### config.mk
export PLATFORM = asap7
export DESIGN_NAME = exec_wb_unit
export DESIGN_NICKNAME = d
export VERILOG_FILES = /design/src/rtl/exec_pkg.sv /design/src/rtl/iter_mul.sv /design/src/rtl/exec_wb_unit.sv
export SDC_FILE = /design/constraint.sdc
export NUM_CORES = 1
export LEC_CHECK = 0
export BUFFER_PORTS_ARGS = -buffer_cell BUFx2_ASAP7_75t_R
export CAP_MARGIN = 20
export CORE_MARGIN = 1.2
export CORE_UTILIZATION = 60
export CORNER = BC
export CTS_CLUSTER_SIZE = 30
export DETAILED_ROUTE_END_ITERATION = 10
export PLACE_DENSITY_LB_ADDON = 0.2
export SYNTH_ARGS = -nofsm -noshare
export SYNTH_HDL_FRONTEND = slang
export SYNTH_HIERARCHICAL = 1
export SYNTH_MINIMUM_KEEP_SIZE = 0
export SYNTH_SLANG_ARGS = --single-unit
### constraint.sdc
# times in ps, capacitances in fF
create_clock -name clk -period 1010 [get_ports clk]
set_clock_uncertainty 20 [all_clocks]
set_input_delay 151.5 -clock clk [delete_from_list [all_inputs] [get_ports clk]]
set_output_delay 151.5 -clock clk [all_outputs]
set_load 1 [all_outputs]
### src/rtl/exec_pkg.sv
// Shared constants for the execute/write-back stage: opcodes, FSM encoding and default widths.
package exec_pkg;

   localparam int unsigned DATA_W_DEF = 16;
   localparam int unsigned ADDR_W_DEF = 3;
   localparam int unsigned MUL_CYCLES = DATA_W_DEF;

   localparam logic [2:0] OP_ADD = 3'd0;
   localparam logic [2:0] OP_SUB = 3'd1;
   localparam logic [2:0] OP_AND = 3'd2;
   localparam logic [2:0] OP_OR  = 3'd3;
   localparam logic [2:0] OP_XOR = 3'd4;
   localparam logic [2:0] OP_SHL = 3'd5;
   localparam logic [2:0] OP_SHR = 3'd6;
   localparam logic [2:0] OP_MUL = 3'd7;

   typedef enum logic [1:0] {
      ST_IDLE = 2'd0,
      ST_MUL  = 2'd1,
      ST_WB   = 2'd2
   } state_t;

endpackage

### src/rtl/iter_mul.sv
// Iterative shift-add multiplier: one multiplier bit per cycle, LSB first, low W bits of a*b.
module iter_mul
   import exec_pkg::*;
#(
   parameter int unsigned W      = DATA_W_DEF,
   parameter int unsigned Cycles = MUL_CYCLES
) (
   input  logic         clk,
   input  logic         rst,
   input  logic         start,
   input  logic [W-1:0] a,
   input  logic [W-1:0] b,
   output logic         done,
   output logic [W-1:0] product
);

   localparam int unsigned CntW = $clog2(Cycles);

   logic [W-1:0]    aQ, bQ, accQ, accD;
   logic [CntW-1:0] cntQ;
   logic            runQ;

   always_comb begin
      accD = accQ + (bQ[0] ? aQ : '0);
   end

   // product presents the post-step accumulator so the final step is visible alongside done
   assign done    = runQ && (cntQ == CntW'(Cycles - 1));
   assign product = accD;

   always_ff @(posedge clk or negedge rst) begin
      if (!rst) begin
         aQ   <= '0;
         bQ   <= '0;
         accQ <= '0;
         cntQ <= '0;
         runQ <= 1'b0;
      end else if (start) begin
         aQ   <= a;
         bQ   <= b;
         accQ <= '0;
         cntQ <= '0;
         runQ <= 1'b1;
      end else if (runQ) begin
         accQ <= accD;
         aQ   <= aQ << 1;
         bQ   <= bQ >> 1;
         cntQ <= cntQ + 1'b1;
         if (done) runQ <= 1'b0;
      end
   end

endmodule

### src/rtl/exec_wb_unit.sv
// Execute/write-back stage closing the loop into the register-file write port.
// Optional flag outputs (flag_z/flag_n/flag_c) are built when EXEC_FLAGS_EN is defined.
module exec_wb_unit
   import exec_pkg::*;
#(
   parameter int unsigned DATA_W = DATA_W_DEF,
   parameter int unsigned ADDR_W = ADDR_W_DEF
) (
   input  logic              clk,
   input  logic              rst,
   input  logic              issue_valid,
   output logic              issue_ready,
   input  logic [2:0]        issue_op,
   input  logic [ADDR_W-1:0] issue_rs_even,
   input  logic [ADDR_W-1:0] issue_rs_odd,
   input  logic [ADDR_W-1:0] issue_rd,
   output logic [ADDR_W-1:0] ReadRegEven,
   output logic [ADDR_W-1:0] ReadRegOdd,
   input  logic [DATA_W-1:0] ReadDataEven,
   input  logic [DATA_W-1:0] ReadDataOdd,
   output logic              WriteEn,
   output logic [ADDR_W-1:0] WriteReg,
   output logic [DATA_W-1:0] WriteData,
`ifdef EXEC_FLAGS_EN
   output logic              flag_z,
   output logic              flag_n,
   output logic              flag_c,
`endif
   output logic              busy
);

   localparam int unsigned ShW = $clog2(DATA_W);

   state_t            stateQ, stateD;
   logic [ADDR_W-1:0] rdQ, rsEvenQ, rsOddQ, nextRd;
   logic [DATA_W-1:0] aluRes, nextRes, mulProduct;
   logic              accept, enterWb, mulStart, mulDone;

   assign issue_ready = rst && (stateQ == ST_IDLE);
   assign accept      = issue_valid && issue_ready;
   assign busy        = (stateQ != ST_IDLE);
   assign ReadRegEven = (stateQ == ST_IDLE) ? issue_rs_even : rsEvenQ;
   assign ReadRegOdd  = (stateQ == ST_IDLE) ? issue_rs_odd : rsOddQ;
   assign mulStart    = accept && (issue_op == OP_MUL);

   iter_mul #(
      .W      (DATA_W),
      .Cycles (DATA_W)
   ) u_mul (
      .clk     (clk),
      .rst     (rst),
      .start   (mulStart),
      .a       (ReadDataEven),
      .b       (ReadDataOdd),
      .done    (mulDone),
      .product (mulProduct)
   );

   // Single-cycle ops resolve straight from the accept-cycle operands
   always_comb begin
      aluRes = '0;
      unique case (issue_op)
         OP_ADD:  aluRes = ReadDataEven + ReadDataOdd;
         OP_SUB:  aluRes = ReadDataEven - ReadDataOdd;
         OP_AND:  aluRes = ReadDataEven & ReadDataOdd;
         OP_OR:   aluRes = ReadDataEven | ReadDataOdd;
         OP_XOR:  aluRes = ReadDataEven ^ ReadDataOdd;
         OP_SHL:  aluRes = ReadDataEven << ReadDataOdd[ShW-1:0];
         OP_SHR:  aluRes = ReadDataEven >> ReadDataOdd[ShW-1:0];
         default: aluRes = '0;
      endcase
   end

   always_comb begin
      stateD = stateQ;
      unique case (stateQ)
         ST_IDLE: if (accept) stateD = (issue_op == OP_MUL) ? ST_MUL : ST_WB;
         ST_MUL:  if (mulDone) stateD = ST_WB;
         ST_WB:   stateD = ST_IDLE;
         default: stateD = ST_IDLE;
      endcase
   end

   assign enterWb = (stateD == ST_WB);
   assign nextRes = (stateQ == ST_MUL) ? mulProduct : aluRes;
   assign nextRd  = (stateQ == ST_IDLE) ? issue_rd : rdQ;

`ifdef EXEC_FLAGS_EN
   logic aluCarry;

   // Unsigned overflow of ADD shows up as a wrapped sum below an operand
   always_comb begin
      aluCarry = 1'b0;
      if (stateQ == ST_IDLE) begin
         if (issue_op == OP_ADD) aluCarry = (aluRes < ReadDataEven);
         else if (issue_op == OP_SUB) aluCarry = (ReadDataEven < ReadDataOdd);
      end
   end

   always_ff @(posedge clk or negedge rst) begin
      if (!rst) begin
         flag_z <= 1'b0;
         flag_n <= 1'b0;
         flag_c <= 1'b0;
      end else if (enterWb) begin
         flag_z <= (nextRes == '0);
         flag_n <= nextRes[DATA_W-1];
         flag_c <= aluCarry;
      end
   end
`endif

   always_ff @(posedge clk or negedge rst) begin
      if (!rst) begin
         stateQ    <= ST_IDLE;
         rdQ       <= '0;
         rsEvenQ   <= '0;
         rsOddQ    <= '0;
         WriteEn   <= 1'b0;
         WriteReg  <= '0;
         WriteData <= '0;
      end else begin
         stateQ  <= stateD;
         WriteEn <= enterWb;
         if (accept) begin
            rdQ     <= issue_rd;
            rsEvenQ <= issue_rs_even;
            rsOddQ  <= issue_rs_odd;
         end
         if (enterWb) begin
            WriteReg  <= nextRd;
            WriteData <= nextRes;
         end
      end
   end

endmodule

Word level (Yosys, flattened, before mapping)
Cells that the tools add are included.
{"block": "totals", "regBits": 84, "out_inout_bits": 28}
{"block": "classes", "shifts": 2, "mux": 21, "eq_ne": 10, "addsub": 4, "bitwise": 3, "reduce_logical": 8}
{"op": "16-bit two-way mux", "count": 8}
{"op": "16-bit case mux with 7 select lines", "count": 1}
{"op": "16-bit adder", "count": 2}
{"op": "16-bit bitwise AND", "count": 1}
{"op": "16-bit bitwise OR", "count": 1}
{"op": "16-bit by 4-bit << shifter with 16-bit output", "count": 1}
{"op": "16-bit by 4-bit right shift with 16-bit output", "count": 1}
{"op": "16-bit subtractor", "count": 1}
{"op": "16-bit bitwise XOR", "count": 1}
{"op": "3-bit == test (second input constant)", "count": 4}
{"op": "3-bit two-way mux", "count": 3}
{"op": "4-bit two-way mux", "count": 2}
{"op": "3-bit by 2-bit == test with 1-bit output (second input constant)", "count": 2}
{"op": "2-bit two-way mux", "count": 3}
{"op": "4-bit by 1-bit adder with 4-bit output (second input constant)", "count": 1}
{"op": "4-bit == test (second input constant)", "count": 1}
{"op": "1-bit logical AND", "count": 4}
{"op": "2-bit case mux with 2 select lines", "count": 1}
{"op": "2-bit nonzero test", "count": 2}
{"op": "3-bit by 1-bit == test with 1-bit output (second input constant)", "count": 1}
{"op": "3-bit zero test", "count": 1}
{"op": "1-bit two-way mux", "count": 3}
{"op": "2-bit by 1-bit == test with 1-bit output (second input constant)", "count": 1}
{"op": "2-bit == test (second input constant)", "count": 1}
{"op": "2-bit zero test", "count": 1}

Logic depth before layout (Yosys ltp)
Gate-level depths: netlist of the first run.
{"block": "logic_depth", "ltp_word": 6, "ltp_mapped": 15, "mapped_depth_nobuf": 13}

By module
The synthesis of the first run kept the hierarchy.
{"module": "exec_wb_unit", "cells_each": 669, "area_each_um2": 75.495, "n_inst": 1, "seq_area_each_um2": 11.372}
{"module": "iter_mul", "cells_each": 459, "area_each_um2": 60.930, "n_inst": 1, "seq_area_each_um2": 20.091}

Worst setup path before layout of the first run
No wires, ideal clock.
{"block": "synth_timing", "kind": "input to register", "from": "input port issue_op[0]", "to": "register WriteData[14]", "setup_slack_ps": 533.0, "stages": 14, "arrival_ps": 442.2, "required_ps": 975.3, "setup_time_ps": 14.7, "cell_sequence": "BUFx3 -> INVx2 -> OA31x2 -> XNOR2x2 -> INVx1 -> FAx1 -> AND2x2 -> OA221x2 -> OA211x2 -> OA221x2 -> OR3x2 -> AO221x1 -> XOR2x2 -> AO21x1"}
{"block": "synth_via", "elab_chain_len": 5}
{"item": "from (decl)", "line_no": "exec_wb_unit.sv:13", "text": "input logic [2:0] issue_op,"}
{"item": "3-bit == test", "line_no": "exec_wb_unit.sv:77", "text": "ST_IDLE: if (accept) stateD = (issue_op == OP_MUL) ? ST_MUL : ST_WB;"}
{"item": "2-bit two-way mux (2 in a row)", "line_no": "exec_wb_unit.sv:77"}
{"item": "2-bit case mux with 2 select lines", "line_no": "exec_wb_unit.sv:76", "text": "unique case (stateQ)"}
{"item": "2-bit == test", "line_no": "exec_wb_unit.sv:84", "text": "assign enterWb = (stateD == ST_WB);"}
{"item": "to (signal assigned)", "line_no": "exec_wb_unit.sv:132", "text": "WriteData <= nextRes;"}
{"item": "to (decl)", "line_no": "exec_wb_unit.sv:23", "text": "output logic [DATA_W-1:0] WriteData,"}
Parallel ways exist; a longest one is shown, timed or not.
A chain may end at the register's enable or synchronous reset.

Worst setup path in the final report of the first run
{"block": "layout_timing", "from": "input port ReadDataOdd[0]", "to": "register WriteData[12]"}
{"block": "layout_via", "elab_chain_len": 3}
{"item": "from (decl)", "line_no": "exec_wb_unit.sv:20", "text": "input logic [DATA_W-1:0] ReadDataOdd,"}
{"item": "16-bit subtractor (tied with other cells)", "line_no": "exec_wb_unit.sv:64", "text": "OP_SUB: aluRes = ReadDataEven - ReadDataOdd;"}
{"item": "16-bit case mux with 7 select lines *", "line_no": "exec_wb_unit.sv:62", "text": "unique case (issue_op)"}
{"item": "16-bit two-way mux *", "line_no": "exec_wb_unit.sv:85", "text": "assign nextRes = (stateQ == ST_MUL) ? mulProduct : aluRes;"}
Every way passes the cells marked *; elsewhere a longest branch is shown, timed or not.

==> flow_summary.rst, run 1 <==
.. list-table::
   :header-rows: 1

   * - Metric
     - Value
   * - Depth of the worst register-to-register path
     - 6
   * - Root buffer selected by CTS
     - BUFx4_ASAP7_75t_R
   * - Vias in the first global route
     - between 9,000 and 10,000
   * - Worst-Margin Slew
     - between 200 and 250 ps
   * - Largest cells by area after synthesis
     - DFFASRHQNx1_ASAP7_75t_R 23%, AO21x1_ASAP7_75t_R 9.6%, OA211x2_ASAP7_75t_R 6.8%
   * - Path class of the lowest-slack min-delay path
     - reg2reg
   * - Pin count of the biggest net entering global routing
     - 60
   * - Clock tree from TritonCTS
     - built
   * - Post-layout nets
     - 1,241
   * - Wire length on M4
     - 448 um
   * - Number of top-level pins
     - 75
   * - Crit path required time
     - 1027 ps
   * - CTS max path bufs
     - 2
   * - Worst slack on hold paths
     - slightly below 20 ps
   * - Setup repair after global routing missed its margin
     - no
   * - Slew Limit Fails
     - 0
   * - Start point of the critical path
     - ReadDataOdd[0]
   * - Number of maximum-capacitance violations
     - 0
   * - Synth top cells by count
     - 149 x AO21x1_ASAP7_75t_R, 97 x BUFx2_ASAP7_75t_R, 88 x INVx1_ASAP7_75t_R
   * - Kind of end point of the critical path
     - register
   * - Global routing usage summed across all routing layers
     - 0.130
   * - Worst-Skew Late Latency
     - approximately 51 ps
   * - Synth-to-Final Area Change
     - 4.80%
   * - Syn. warnings
     - 33
   * - Grt total ovfl
     - 0
   * - H-tree depth
     - 3
   * - Cts-stage hold buffer count
     - 0
   * - Setup violation total in the final timing report
     - 0
   * - Part of the Yosys area used for sequential elements
     - 0.231
   * - Nature of the critical path startpoint
     - input pin
   * - Avg Vias per Cell
     - around 8.4
   * - Netlist area before placement
     - about 140 sq um
   * - Post-DRT Antenna Nets
     - 0
   * - TritonCTS buffer count
     - 9
   * - Synth async-reset ratio
     - 1.00
   * - Number of DRC markers after the initial detailed-route iteration
     - 307
   * - Number of rows created at floorplan
     - 55
   * - Crit path to
     - WriteData[12]$_DFFE_PN0P_
   * - Most frequent cell after synthesis
     - AO21x1_ASAP7_75t_R
   * - F_max
     - ~1800 MHz
   * - Placement-stage cell area
     - 141 sq um
   * - Maximum vdd ir drop
     - around 3700 uV
   * - DIE AREA
     - roughly 310 sq um
   * - Area leader, netlist
     - DFFASRHQNx1_ASAP7_75t_R
   * - Time the final worst path needs with I/O delays and setup
     - between 500 and 600 ps
   * - Sequential cell fraction of total power
     - 0.248
   * - Result of the run
     - completed
   * - Number of unique standard cell types used by synthesis
     - between 40 and 50
   * - Share of total power in the clock network
     - 0.077
   * - Type of the setup path with the least slack
     - in2reg
   * - Primary FF master, synth
     - DFFASRHQNx1_ASAP7_75t_R
   * - Uppermost metal layer occupied by signal nets
     - M5
   * - Endpoint of the most critical register-to-register path
     - u_mul/aQ[15]$_DFFE_PN0P_
   * - Final Routed Wirelength
     - 3330 um
   * - DRC violation count after routing
     - 0
   * - First-pass GRT wire length
     - between 5000 and 6000 um
   * - Critical path arrival
     - 567 ps
   * - Die width
     - between 15 and 20 um
   * - Worst max-slew margin expressed relative to the limit
     - 0.374
   * - Power dissipated by switching net loads
     - ~450 uW
   * - CTS clk-pin slew, worst paths
     - 23 ps
   * - LEAKAGE
     - about 84 nW
   * - Number of antenna diodes
     - 0
   * - Mean routed wirelength per cell
     - around 2.5 um
   * - R2R Setup Slk
     - between 500 and 600 ps
   * - DRT Pass-1 Iters
     - 4
   * - Overall die height
     - between 15 and 20 um
   * - Number of post-CTS setup repair buffers
     - 0
   * - Floorplan core area
     - roughly 220 sq um
   * - Buffers on Ports
     - 74
   * - Fraction of the cycle the final worst path needs
     - 0.544
   * - Power Density
     - 7560 nW/um^2
   * - Number of vias in the routed layout
     - about 11,000
   * - Final HPWL DP
     - between 2000 and 2500 um
   * - Mean cell area of the mapped netlist
     - roughly 0.12 sq um
   * - Internal power summed over all cells
     - roughly 630 uW
   * - Post-route M2 wirelength
     - 1200 um
   * - Worst-path maximum fanout
     - 52
   * - Synth top area share
     - 0.231
   * - Detailed-routed wire length on M3
     - 1610 um
   * - Starting density of the core
     - 0.612
   * - Cell area after layout
     - approximately 140 sq um
   * - Switching share of power
     - 0.413
   * - Final total negative setup slack
     - 0 ps
   * - Count of mapped cells out of synthesis
     - 1,128
   * - Portion of total power attributed to combinational logic
     - 0.676
   * - Final Wtd Congestion
     - 0.636
   * - Number of cells upsized or downsized after cts
     - 0
   * - Fraction of final layout cells with drive strength greater than 1
     - 0.341
   * - Worst R2R Start
     - WriteEn$_DFF_PN0_
   * - Count of endpoints failing hold in the final timing report
     - 0
   * - Yosys reg bits
     - 83
   * - Clock Sink Count
     - 83
-- critical path, cell delays in order --
cell                 delay (ps)
BUFx2_ASAP7_75t_R            64
INVx1_ASAP7_75t_R            76
OR2x2_ASAP7_75t_R            37
INVx1_ASAP7_75t_R            12
FAx1_ASAP7_75t_R             21
AND2x2_ASAP7_75t_R           21
OA221x2_ASAP7_75t_R          23
OA211x2_ASAP7_75t_R          25
OA221x2_ASAP7_75t_R          28
OR3x2_ASAP7_75t_R            29
AO21x1_ASAP7_75t_R           19
XOR2x2_ASAP7_75t_R           24
AO221x1_ASAP7_75t_R          17
-- state kept, by name, summed over array words and instances (netlist names), 3 cells and up --
name,cells
rdQ,3
WriteReg,3
rsEvenQ,3
u_mul/aQ,16
u_mul/bQ,16
rsOddQ,3
u_mul/accQ,16
u_mul/cntQ,4
WriteData,16
-- layer usage --
| layer | track usage | vias up |
|---|---|---|
| M1 | - | 3984 |
| M2 | 0.319 | 6020 |
| M3 | 0.260 | 952 |
| M4 | 0.0311 | 76 |
| M5 | 0.0208 | 0 |
| M6 | 0 | 0 |
| M7 | 0 | - |
-- worst min-delay path by stage --
stage / cells after the start / slack (ps) / startpoint / end
2_1_floorplan: 1 / 18 / WriteReg[0]$_DFFE_PN0P_ / WriteReg[0]$_DFFE_PN0P_
3_3_place_gp: 1 / 19 / WriteReg[0]$_DFFE_PN0P_ / WriteReg[0]$_DFFE_PN0P_
3_5_place_dp: 1 / 19 / WriteReg[0]$_DFFE_PN0P_ / WriteReg[0]$_DFFE_PN0P_
4_1_cts: 1 / 20 / WriteReg[0]$_DFFE_PN0P_ / WriteReg[0]$_DFFE_PN0P_
5_1_grt: 1 / 21 / WriteReg[2]$_DFFE_PN0P_ / WriteReg[2]$_DFFE_PN0P_
6_report: 1 / 20 / WriteReg[1]$_DFFE_PN0P_ / WriteReg[1]$_DFFE_PN0P_
-- logic make-up (layout without fill, tap and decap cells) --
family	Yosys count	after routing	share of synthesized area
buf+inv	196	184	0.0899
xor+xnor	90	90	0.107
other cells	2	83	0.000641
flops	83	83	0.231
compound gates	375	375	0.311
simple gates	356	356	0.235
fa+ha+maj	26	26	0.0261
-- cell usage in the layout (no fill, tap or decap), drive strengths merged --
master	instances
AO21	149
INV	92
BUF	90
DFFASRHQN	83
TIEHI	83
NAND2	82
OA211	79
NOR2	74
AND3	56
XNOR2	55
AND2	54
OR3	35
XOR2	35
OA21	28
AO221	28
OR2	26
MAJ	24
AOI21	19
AO32	18
OR4	15
AOI211	12
OAI21	10
OA22	6
NOR3	5
AO22	5
AND4	4
OA31	3
OA33	3
OAI22	3
AO31	3
AO211	3
OA221	2
OR5	2
AOI22	2
AND5	2
AOI221	2
FA	2
CKINVDC	2
NAND3	1
-- layout make-up --
cell class	instances	area [sq um]
fillers	1285	80.0
well taps	110	3.21
tie cells	83	3.63
clock inverters	5	0.919
multi-input cells	847	92.6
repair buffers	79	6.01
inverters	89	3.91
flip-flops and latches	83	31.5
clock buffers	11	1.22
-- through the flow --
step / power (mW) / setup WS [ps] / utilization / instances
after CTS: 1.08 / 446 / 0.640 / 1306
after detailed placement: 0.994 / 397 / 0.631 / 1290
final: 1.08 / 461 / 0.641 / 1307
after floorplan: 0.928 / 533 / - / 1209
after global placement: 0.988 / 399 / 0.631 / 1290
after global routing: 1.11 / 459 / 0.641 / 1307
-- power by group through the flow --
stage / logic [mW] / clock network, mW / registers, mW
after floorplan: 0.691 / 0 / 0.238
after global placement: 0.718 / 0 / 0.270
after detailed placement: 0.724 / 0 / 0.271
after CTS: 0.725 / 0.0827 / 0.267
after global routing: 0.757 / 0.0857 / 0.272
final: 0.730 / 0.0827 / 0.268
Note: power is estimated with default switching activity, not from simulation.
==> run 2, diff against run 1 <==
CORE_UTILIZATION = 56   (was 60)
clock period = 490 ps   (was 1010 ps; I/O delays follow)
==> run 2 against run 1 <==
  * Clock-buffer cell count is 2 lower
  * Cell area is 0.77% higher
  * Sequential share of layout area decreased by 0.17 points
  * Largest power group unchanged
==> flow_summary.rst, run 2 (synthesis results as in run 1) <==
.. list-table::
   :header-rows: 1

   * - Metric
     - Value
   * - TritonCTS buffer count
     - 9
   * - Vias in the first global route
     - ~9,600
   * - Clock tree from TritonCTS
     - built
   * - Number of rows created at floorplan
     - 57
   * - Pin count of the biggest net entering global routing
     - 84
   * - F_max
     - 2700 MHz
   * - Maximum cell stage delay along the critical path
     - approximately 54 ps
   * - Cts-stage hold buffer count
     - 0
   * - Worst-Skew Late Latency
     - ~50 ps
   * - Die width
     - between 15 and 20 um
   * - Cell count of the worst hold path
     - 2
   * - Setup repair after global routing missed its margin
     - no
   * - Cell total after placement
     - ~1,300
   * - Cell chain of the critical path
     - BUFx3 > NOR2x1 > XNOR2x2 > AO32x1 > NAND2x1 > AND3x1 > OA22x2 > XNOR2x2 > OA211x2 > AO221x1
   * - Fraction of M3 tracks used by global routing
     - 0.271
   * - Number of vias in the routed layout
     - 11,000
   * - Number of post-CTS setup repair buffers
     - 0
   * - Buffers on Ports
     - between 70 and 80
   * - Area of the multi-input gates
     - between 90 and 100 sq um
   * - Area occupied by registers
     - approximately 31 sq um
   * - Number of antenna diodes
     - 0
   * - Final total negative setup slack
     - 0 ps
   * - Most used routing layer
     - M2
   * - DRC violation count after routing
     - 0
   * - DIE AREA
     - 324 sq um
   * - Commonest cells after routing, fill and taps aside
     - 149 x AO21x1_ASAP7_75t_R, 88 x INVx1_ASAP7_75t_R, 83 x DFFASRHQNx1_ASAP7_75t_R, 83 x TIEHIx1_ASAP7_75t_R, 82 x NAND2x1_ASAP7_75t_R
   * - Final Routed Wirelength
     - approximately 3400 um
   * - Number of gates on the worst path with buffers counted
     - 10
   * - DRT Pass-1 Iters
     - 4
   * - Time the final worst path needs with I/O delays and setup
     - 370 ps
   * - Final Wtd Congestion
     - 0.618
   * - Crit-path leading delay family
     - compound AO/OA/AOI/OAI gates
   * - Count of endpoints failing hold in the final timing report
     - 0
   * - Synth-to-Final Area Change
     - 5.60%
   * - Number of cells upsized or downsized after cts
     - 0
   * - Slew Limit Fails
     - 0
   * - Nature of the critical path startpoint
     - register
   * - Final Util
     - 0.602
   * - Critical path arrival
     - ~400 ps
   * - Root buffer selected by CTS
     - BUFx4_ASAP7_75t_R
   * - Crit path required time
     - about 520 ps
   * - Kind of end point of the critical path
     - register
   * - Overall die height
     - between 15 and 20 um
   * - Global routing usage summed across all routing layers
     - 0.124
   * - H-tree depth
     - 3
   * - Mean routed wirelength per cell
     - around 2.6 um
   * - Number of DRC markers after the initial detailed-route iteration
     - 270
   * - CTS clk-pin slew, worst paths
     - around 25 ps
   * - Power Density
     - about 15,000 nW/um^2
   * - Path class of the lowest-slack min-delay path
     - in2reg
   * - Final HPWL DP
     - approximately 2600 um
   * - Worst-Margin Slew
     - 218 ps
   * - First-pass GRT wire length
     - 5120 um
   * - Number of standard cells in the layout, taps in and fillers out
     - 1,321
   * - Avg Vias per Cell
     - 8.36
   * - Setup violation total in the final timing report
     - 0
   * - Cell repeated most along the worst path
     - XNOR2x2_ASAP7_75t_R
   * - GRT M2 Usage
     - 0.284
   * - Grt M4 use
     - 0.0263
   * - Fraction of the cycle the final worst path needs
     - 0.755
   * - LEAKAGE
     - ~84 nW
   * - Number of maximum-capacitance violations
     - 0
   * - CTS max path bufs
     - 2
   * - Fraction of final layout cells with drive strength greater than 1
     - 0.346
   * - Clock Sink Count
     - 83
   * - Post-DRT Antenna Nets
     - 0
   * - Maximum vdd ir drop
     - ~7700 uV
   * - Worst-path maximum fanout
     - 41
   * - Leading cell type in the layout, fill and taps excluded
     - AO21x1_ASAP7_75t_R
   * - Starting density of the core
     - 0.570
   * - Combined buffer and inverter count along the critical path
     - 1
   * - Number of top-level pins
     - 75
   * - Type of the setup path with the least slack
     - reg2reg
   * - Post-layout nets
     - about 1,300
   * - Grt total ovfl
     - 0
   * - Result of the run
     - completed
   * - Worst max-slew margin expressed relative to the limit
     - 0.320
   * - Depth of the worst register-to-register path
     - 10
   * - Fillers
     - ~1,400
   * - Cell with the largest stage delay on the worst path
     - DFFASRHQNx1_ASAP7_75t_R
   * - Floorplan core area
     - around 240 sq um
run 2: changes by cell type in the layout (fill, tap and decap cells not counted), sizes merged:
| cell | previous run | this run |
|---|---|---|
| INV | 92 | 93 |
| CKINVDC | 2 | 3 |
| BUF | 90 | 98 |
run 2: power by group:
group          leakage (nW)  switching [mW]  total (mW)  internal [mW]
clock                  1.23           0.110       0.165         0.0559
sequential             9.80           0.143       0.557          0.414
combinational          72.8           0.683        1.51          0.827
run 2: stage by stage:
stage	hold slack, ps	setup WS (ps)	total power [mW]	instance area [sq um]
after detailed placement	19.8	79.2	2.06	142
after global routing	9.51	119	2.30	144
after CTS	11.9	131	2.22	144
final	12.2	120	2.23	144
after floorplan	18.0	91.0	1.91	140
after global placement	19.4	81.5	2.05	142
run 2: worst paths after layout:
check | startpoint | end | slack [ps]
max | u_mul/bQ[0]$_DFFE_PN0P_ | WriteData[13]$_DFFE_PN0P_ | 120
min | issue_rs_odd[2] | rsOddQ[2]$_DFFE_PN0P_ | 12
max reg2reg | u_mul/bQ[0]$_DFFE_PN0P_ | WriteData[13]$_DFFE_PN0P_ | 120
min reg2reg | WriteReg[1]$_DFFE_PN0P_ | WriteReg[1]$_DFFE_PN0P_ | 20
max in group asynchronous | rst | u_mul/bQ[3]$_DFFE_PN0P_ | 360
min in group asynchronous | rst | u_mul/accQ[14]$_DFFE_PN0P_ | 16
run 2: final cells by class:
| type | instances | share of cell area |
|---|---|---|
| Tie cell | 83 | 0.0252 |
| Clock buffer | 9 | 0.00638 |
| Timing Repair Buffer | 89 | 0.0478 |
| Tap cell | 114 | 0.0231 |
| Clock inverter | 7 | 0.00921 |
| Inverter | 89 | 0.0271 |
| Sequential cell | 83 | 0.218 |
| Multi-Input combinational cell | 847 | 0.643 |
run 2: layer usage:
| layer | routed length [um] | vias to the layer above | part of all wire |
|---|---|---|---|
| M2 | 1210 | 6191 | 0.35 |
| M6 | 0 | 0 | 0 |
| M5 | 58 | 2 | 0.017 |
| M3 | 1770 | 773 | 0.52 |
| M1 | - | 4011 | - |
| M7 | 0 | - | 0 |
| M4 | 376 | 65 | 0.11 |
==> run 3, diff against run 2 <==
CORE_UTILIZATION = 60   (was 56)
clock period = 360 ps   (was 490 ps; I/O delays follow)
==> run 3 against run 2 <==
  * Clock-buffer cell count unchanged
  * Largest power group unchanged
  * Critical endpoint is now WriteData[14]$_DFFE_PN0P_
  * Die area is 5.8% lower
  * Combinational power rose by 38%
  * Flip-flop and latch count stayed put
  * Total power grew 37%
  * Cell count up 3.6%
  * Utilization grew 6.3 points
  * Global-route usage rose by 0.66 points
  * Largest cell class unchanged
==> flow_summary.rst, run 3 (synthesis results as in run 1) <==
.. list-table::
   :header-rows: 1

   * - Metric
     - Value
   * - Fraction of final layout cells with drive strength greater than 1
     - 0.374
   * - Setup violation total in the final timing report
     - 0
   * - Setup repair after global routing missed its margin
     - no
   * - Floorplan core area
     - roughly 220 sq um
   * - Starting density of the core
     - 0.612
   * - Root buffer selected by CTS
     - BUFx4_ASAP7_75t_R
   * - Avg Vias per Cell
     - 8.37
   * - Leading cell type in the layout, fill and taps excluded
     - AO21x1_ASAP7_75t_R
   * - Clock tree from TritonCTS
     - built
   * - Number of vias in the routed layout
     - 11,500
   * - Clock Sink Count
     - 83
   * - Minimum setup slack in the final design
     - 13.0 ps
   * - Slew Limit Fails
     - 0
   * - Pin count of the biggest net entering global routing
     - 84
   * - Number of DRC markers after the initial detailed-route iteration
     - between 300 and 400
   * - Cell total after placement
     - 1,341
   * - DRT Pass-1 Iters
     - 4
   * - DIE AREA
     - 305 sq um
   * - Power Density
     - approximately 21,000 nW/um^2
   * - Crit-path leading delay family
     - compound AO/OA/AOI/OAI gates
   * - Post-route M2 wirelength
     - 1120 um
   * - Count of endpoints failing hold in the final timing report
     - 0
   * - Fraction of the cycle the final worst path needs
     - 0.964
   * - Commonest cells after routing, fill and taps aside
     - 149 x AO21x1_ASAP7_75t_R, 87 x INVx1_ASAP7_75t_R, 85 x BUFx2_ASAP7_75t_R
   * - Worst max-slew margin expressed relative to the limit
     - 0.291
   * - Placement-stage cell area
     - about 150 sq um
   * - Worst-Skew Late Latency
     - approximately 51 ps
   * - Number of maximum-capacitance violations
     - 0
   * - Buffers on Ports
     - 74
   * - Result of the run
     - completed
   * - Final Routed Wirelength
     - about 3400 um
   * - Post-layout nets
     - between 1,000 and 1,500
   * - Critical path arrival
     - between 300 and 400 ps
   * - DRC violation count after routing
     - 0
   * - Post-DRT Antenna Nets
     - 0
   * - Time the final worst path needs with I/O delays and setup
     - roughly 350 ps
   * - Worst-Margin Slew
     - around 230 ps
   * - Final HPWL DP
     - 2580 um
   * - Type of the setup path with the least slack
     - reg2reg
   * - Path class of the lowest-slack min-delay path
     - in2async
   * - Post-placement worst setup slack
     - -10.6 ps
   * - Overall die height
     - approximately 17 um
   * - Post-layout power
     - between 3 and 4 mW
   * - Nature of the critical path startpoint
     - register
   * - Cell with the largest stage delay on the worst path
     - DFFASRHQNx1_ASAP7_75t_R
   * - Number of post-CTS setup repair buffers
     - 0
   * - Number of top-level pins
     - 75
   * - TritonCTS buffer count
     - 9
   * - Worst-path maximum fanout
     - 4
   * - Die width
     - 17.5 um
   * - Mean routed wirelength per cell
     - ~2.5 um
   * - Uppermost metal layer occupied by signal nets
     - M5
   * - Number of cells upsized or downsized after cts
     - 0
   * - Cell chain of the critical path
     - OR3x1 > FAx1 > INVx1 > OR4x1 > AND4x1 > OA211x2 > OA31x2 > OA22x2 > XNOR2x1 > OA211x2 > AO21x1 > AO21x1
   * - Maximum vdd ir drop
     - roughly 9800 uV
   * - LEAKAGE
     - 88.0 nW
   * - Grt total ovfl
     - 0
   * - Detailed-routed wire length on M3
     - 1720 um
   * - First-pass GRT wire length
     - between 5000 and 6000 um
   * - Vias in the first global route
     - 9,667
   * - Number of rows created at floorplan
     - 55
   * - F_max
     - between 2000 and 3000 MHz
   * - Maximum cell stage delay along the critical path
     - ~55 ps
   * - Number of standard cells in the layout, taps in and fillers out
     - between 1,000 and 1,500
   * - H-tree depth
     - 3
   * - Number of antenna diodes
     - 0
   * - Kind of end point of the critical path
     - register
   * - Global routing usage summed across all routing layers
     - 0.131
   * - Wire length on M4
     - about 440 um
   * - CTS max path bufs
     - 2
   * - Combined buffer and inverter count along the critical path
     - 1
   * - Synth-to-Final Area Change
     - 8.68%
   * - Final Wtd Congestion
     - between 0.6 and 0.7
   * - Crit path required time
     - around 390 ps
   * - CTS clk-pin slew, worst paths
     - 21 ps
   * - Cell area after layout
     - ~150 sq um
## run 3: cell types whose count changed in the layout (fill, tap and decap cells not counted)
cell / change
INVx1_ASAP7_75t_R: -1
BUFx3_ASAP7_75t_R: +37
CKINVDCx6p67_ASAP7_75t_R: -1
INVx4_ASAP7_75t_R: +1
CKINVDCx5p33_ASAP7_75t_R: -1
INVx6_ASAP7_75t_R: +1
BUFx6f_ASAP7_75t_R: +3
CKINVDCx8_ASAP7_75t_R: +1
INVx5_ASAP7_75t_R: +1
INVx3_ASAP7_75t_R: -1
BUFx2_ASAP7_75t_R: +11
## run 3: timing repair
action | CTS | global route
endpoints found under the hold margin | 10 | 1
hold buffers | 10 | 1
setup endpoints to repair | 0 | 0
## run 3: tightest hold or removal path, delay by kind of cell
kind,cells,cell delay (ps)
buffers and inverters,3,46
## run 3: metal layers
layer / GRT usage / up-vias
M7: 0 / -
M4: 0.0284 / 81
M5: 0.0233 / 0
M2: 0.303 / 6261
M1: - / 4108
M3: 0.278 / 1002
M6: 0 / 0
## run 3: worst paths after layout
kind                                              start                         end  slack, ps  cells past startpoint
worst max-delay path            u_mul/bQ[0]$_DFFE_PN0P_   WriteData[14]$_DFFE_PN0P_         13                     12
worst min-delay path                                rst  u_mul/accQ[14]$_DFFE_PN0P_          2                      3
worst max register to register  u_mul/bQ[0]$_DFFE_PN0P_   WriteData[14]$_DFFE_PN0P_         13                     12
worst min register to register  WriteReg[1]$_DFFE_PN0P_     WriteReg[1]$_DFFE_PN0P_         20                      1
max in group asynchronous                           rst   u_mul/cntQ[2]$_DFFE_PN0P_        239                      3
min in group clk                        ReadDataOdd[14]    u_mul/bQ[14]$_DFFE_PN0P_          4                      2
## run 3: through the flow
step                      utilization  TNS [ps]  hold slack, ps
after floorplan                     -         0            17.1
after global placement          0.652     -16.8            19.3
after detailed placement        0.652     -24.4            19.6
after CTS                       0.665         0            2.04
after global routing            0.665         0            2.05
final                           0.665         0            1.72
## run 3: final cells by class
class	instances	area [sq um]
Clock buffer	9	0.919
Clock inverter	7	1.09
Fill cell	1223	74.7
Inverter	89	3.98
Multi-Input combinational cell	847	92.6
Sequential cell	83	31.5
Tap cell	110	3.21
Tie cell	83	3.63
Timing Repair Buffer	140	11.4
## run 3: report_power, final
part / switching [mW] / total, mW / internal (mW)
clock network: 0.145 / 0.221 / 0.0761
logic: 0.944 / 2.09 / 1.15
registers: 0.190 / 0.754 / 0.564
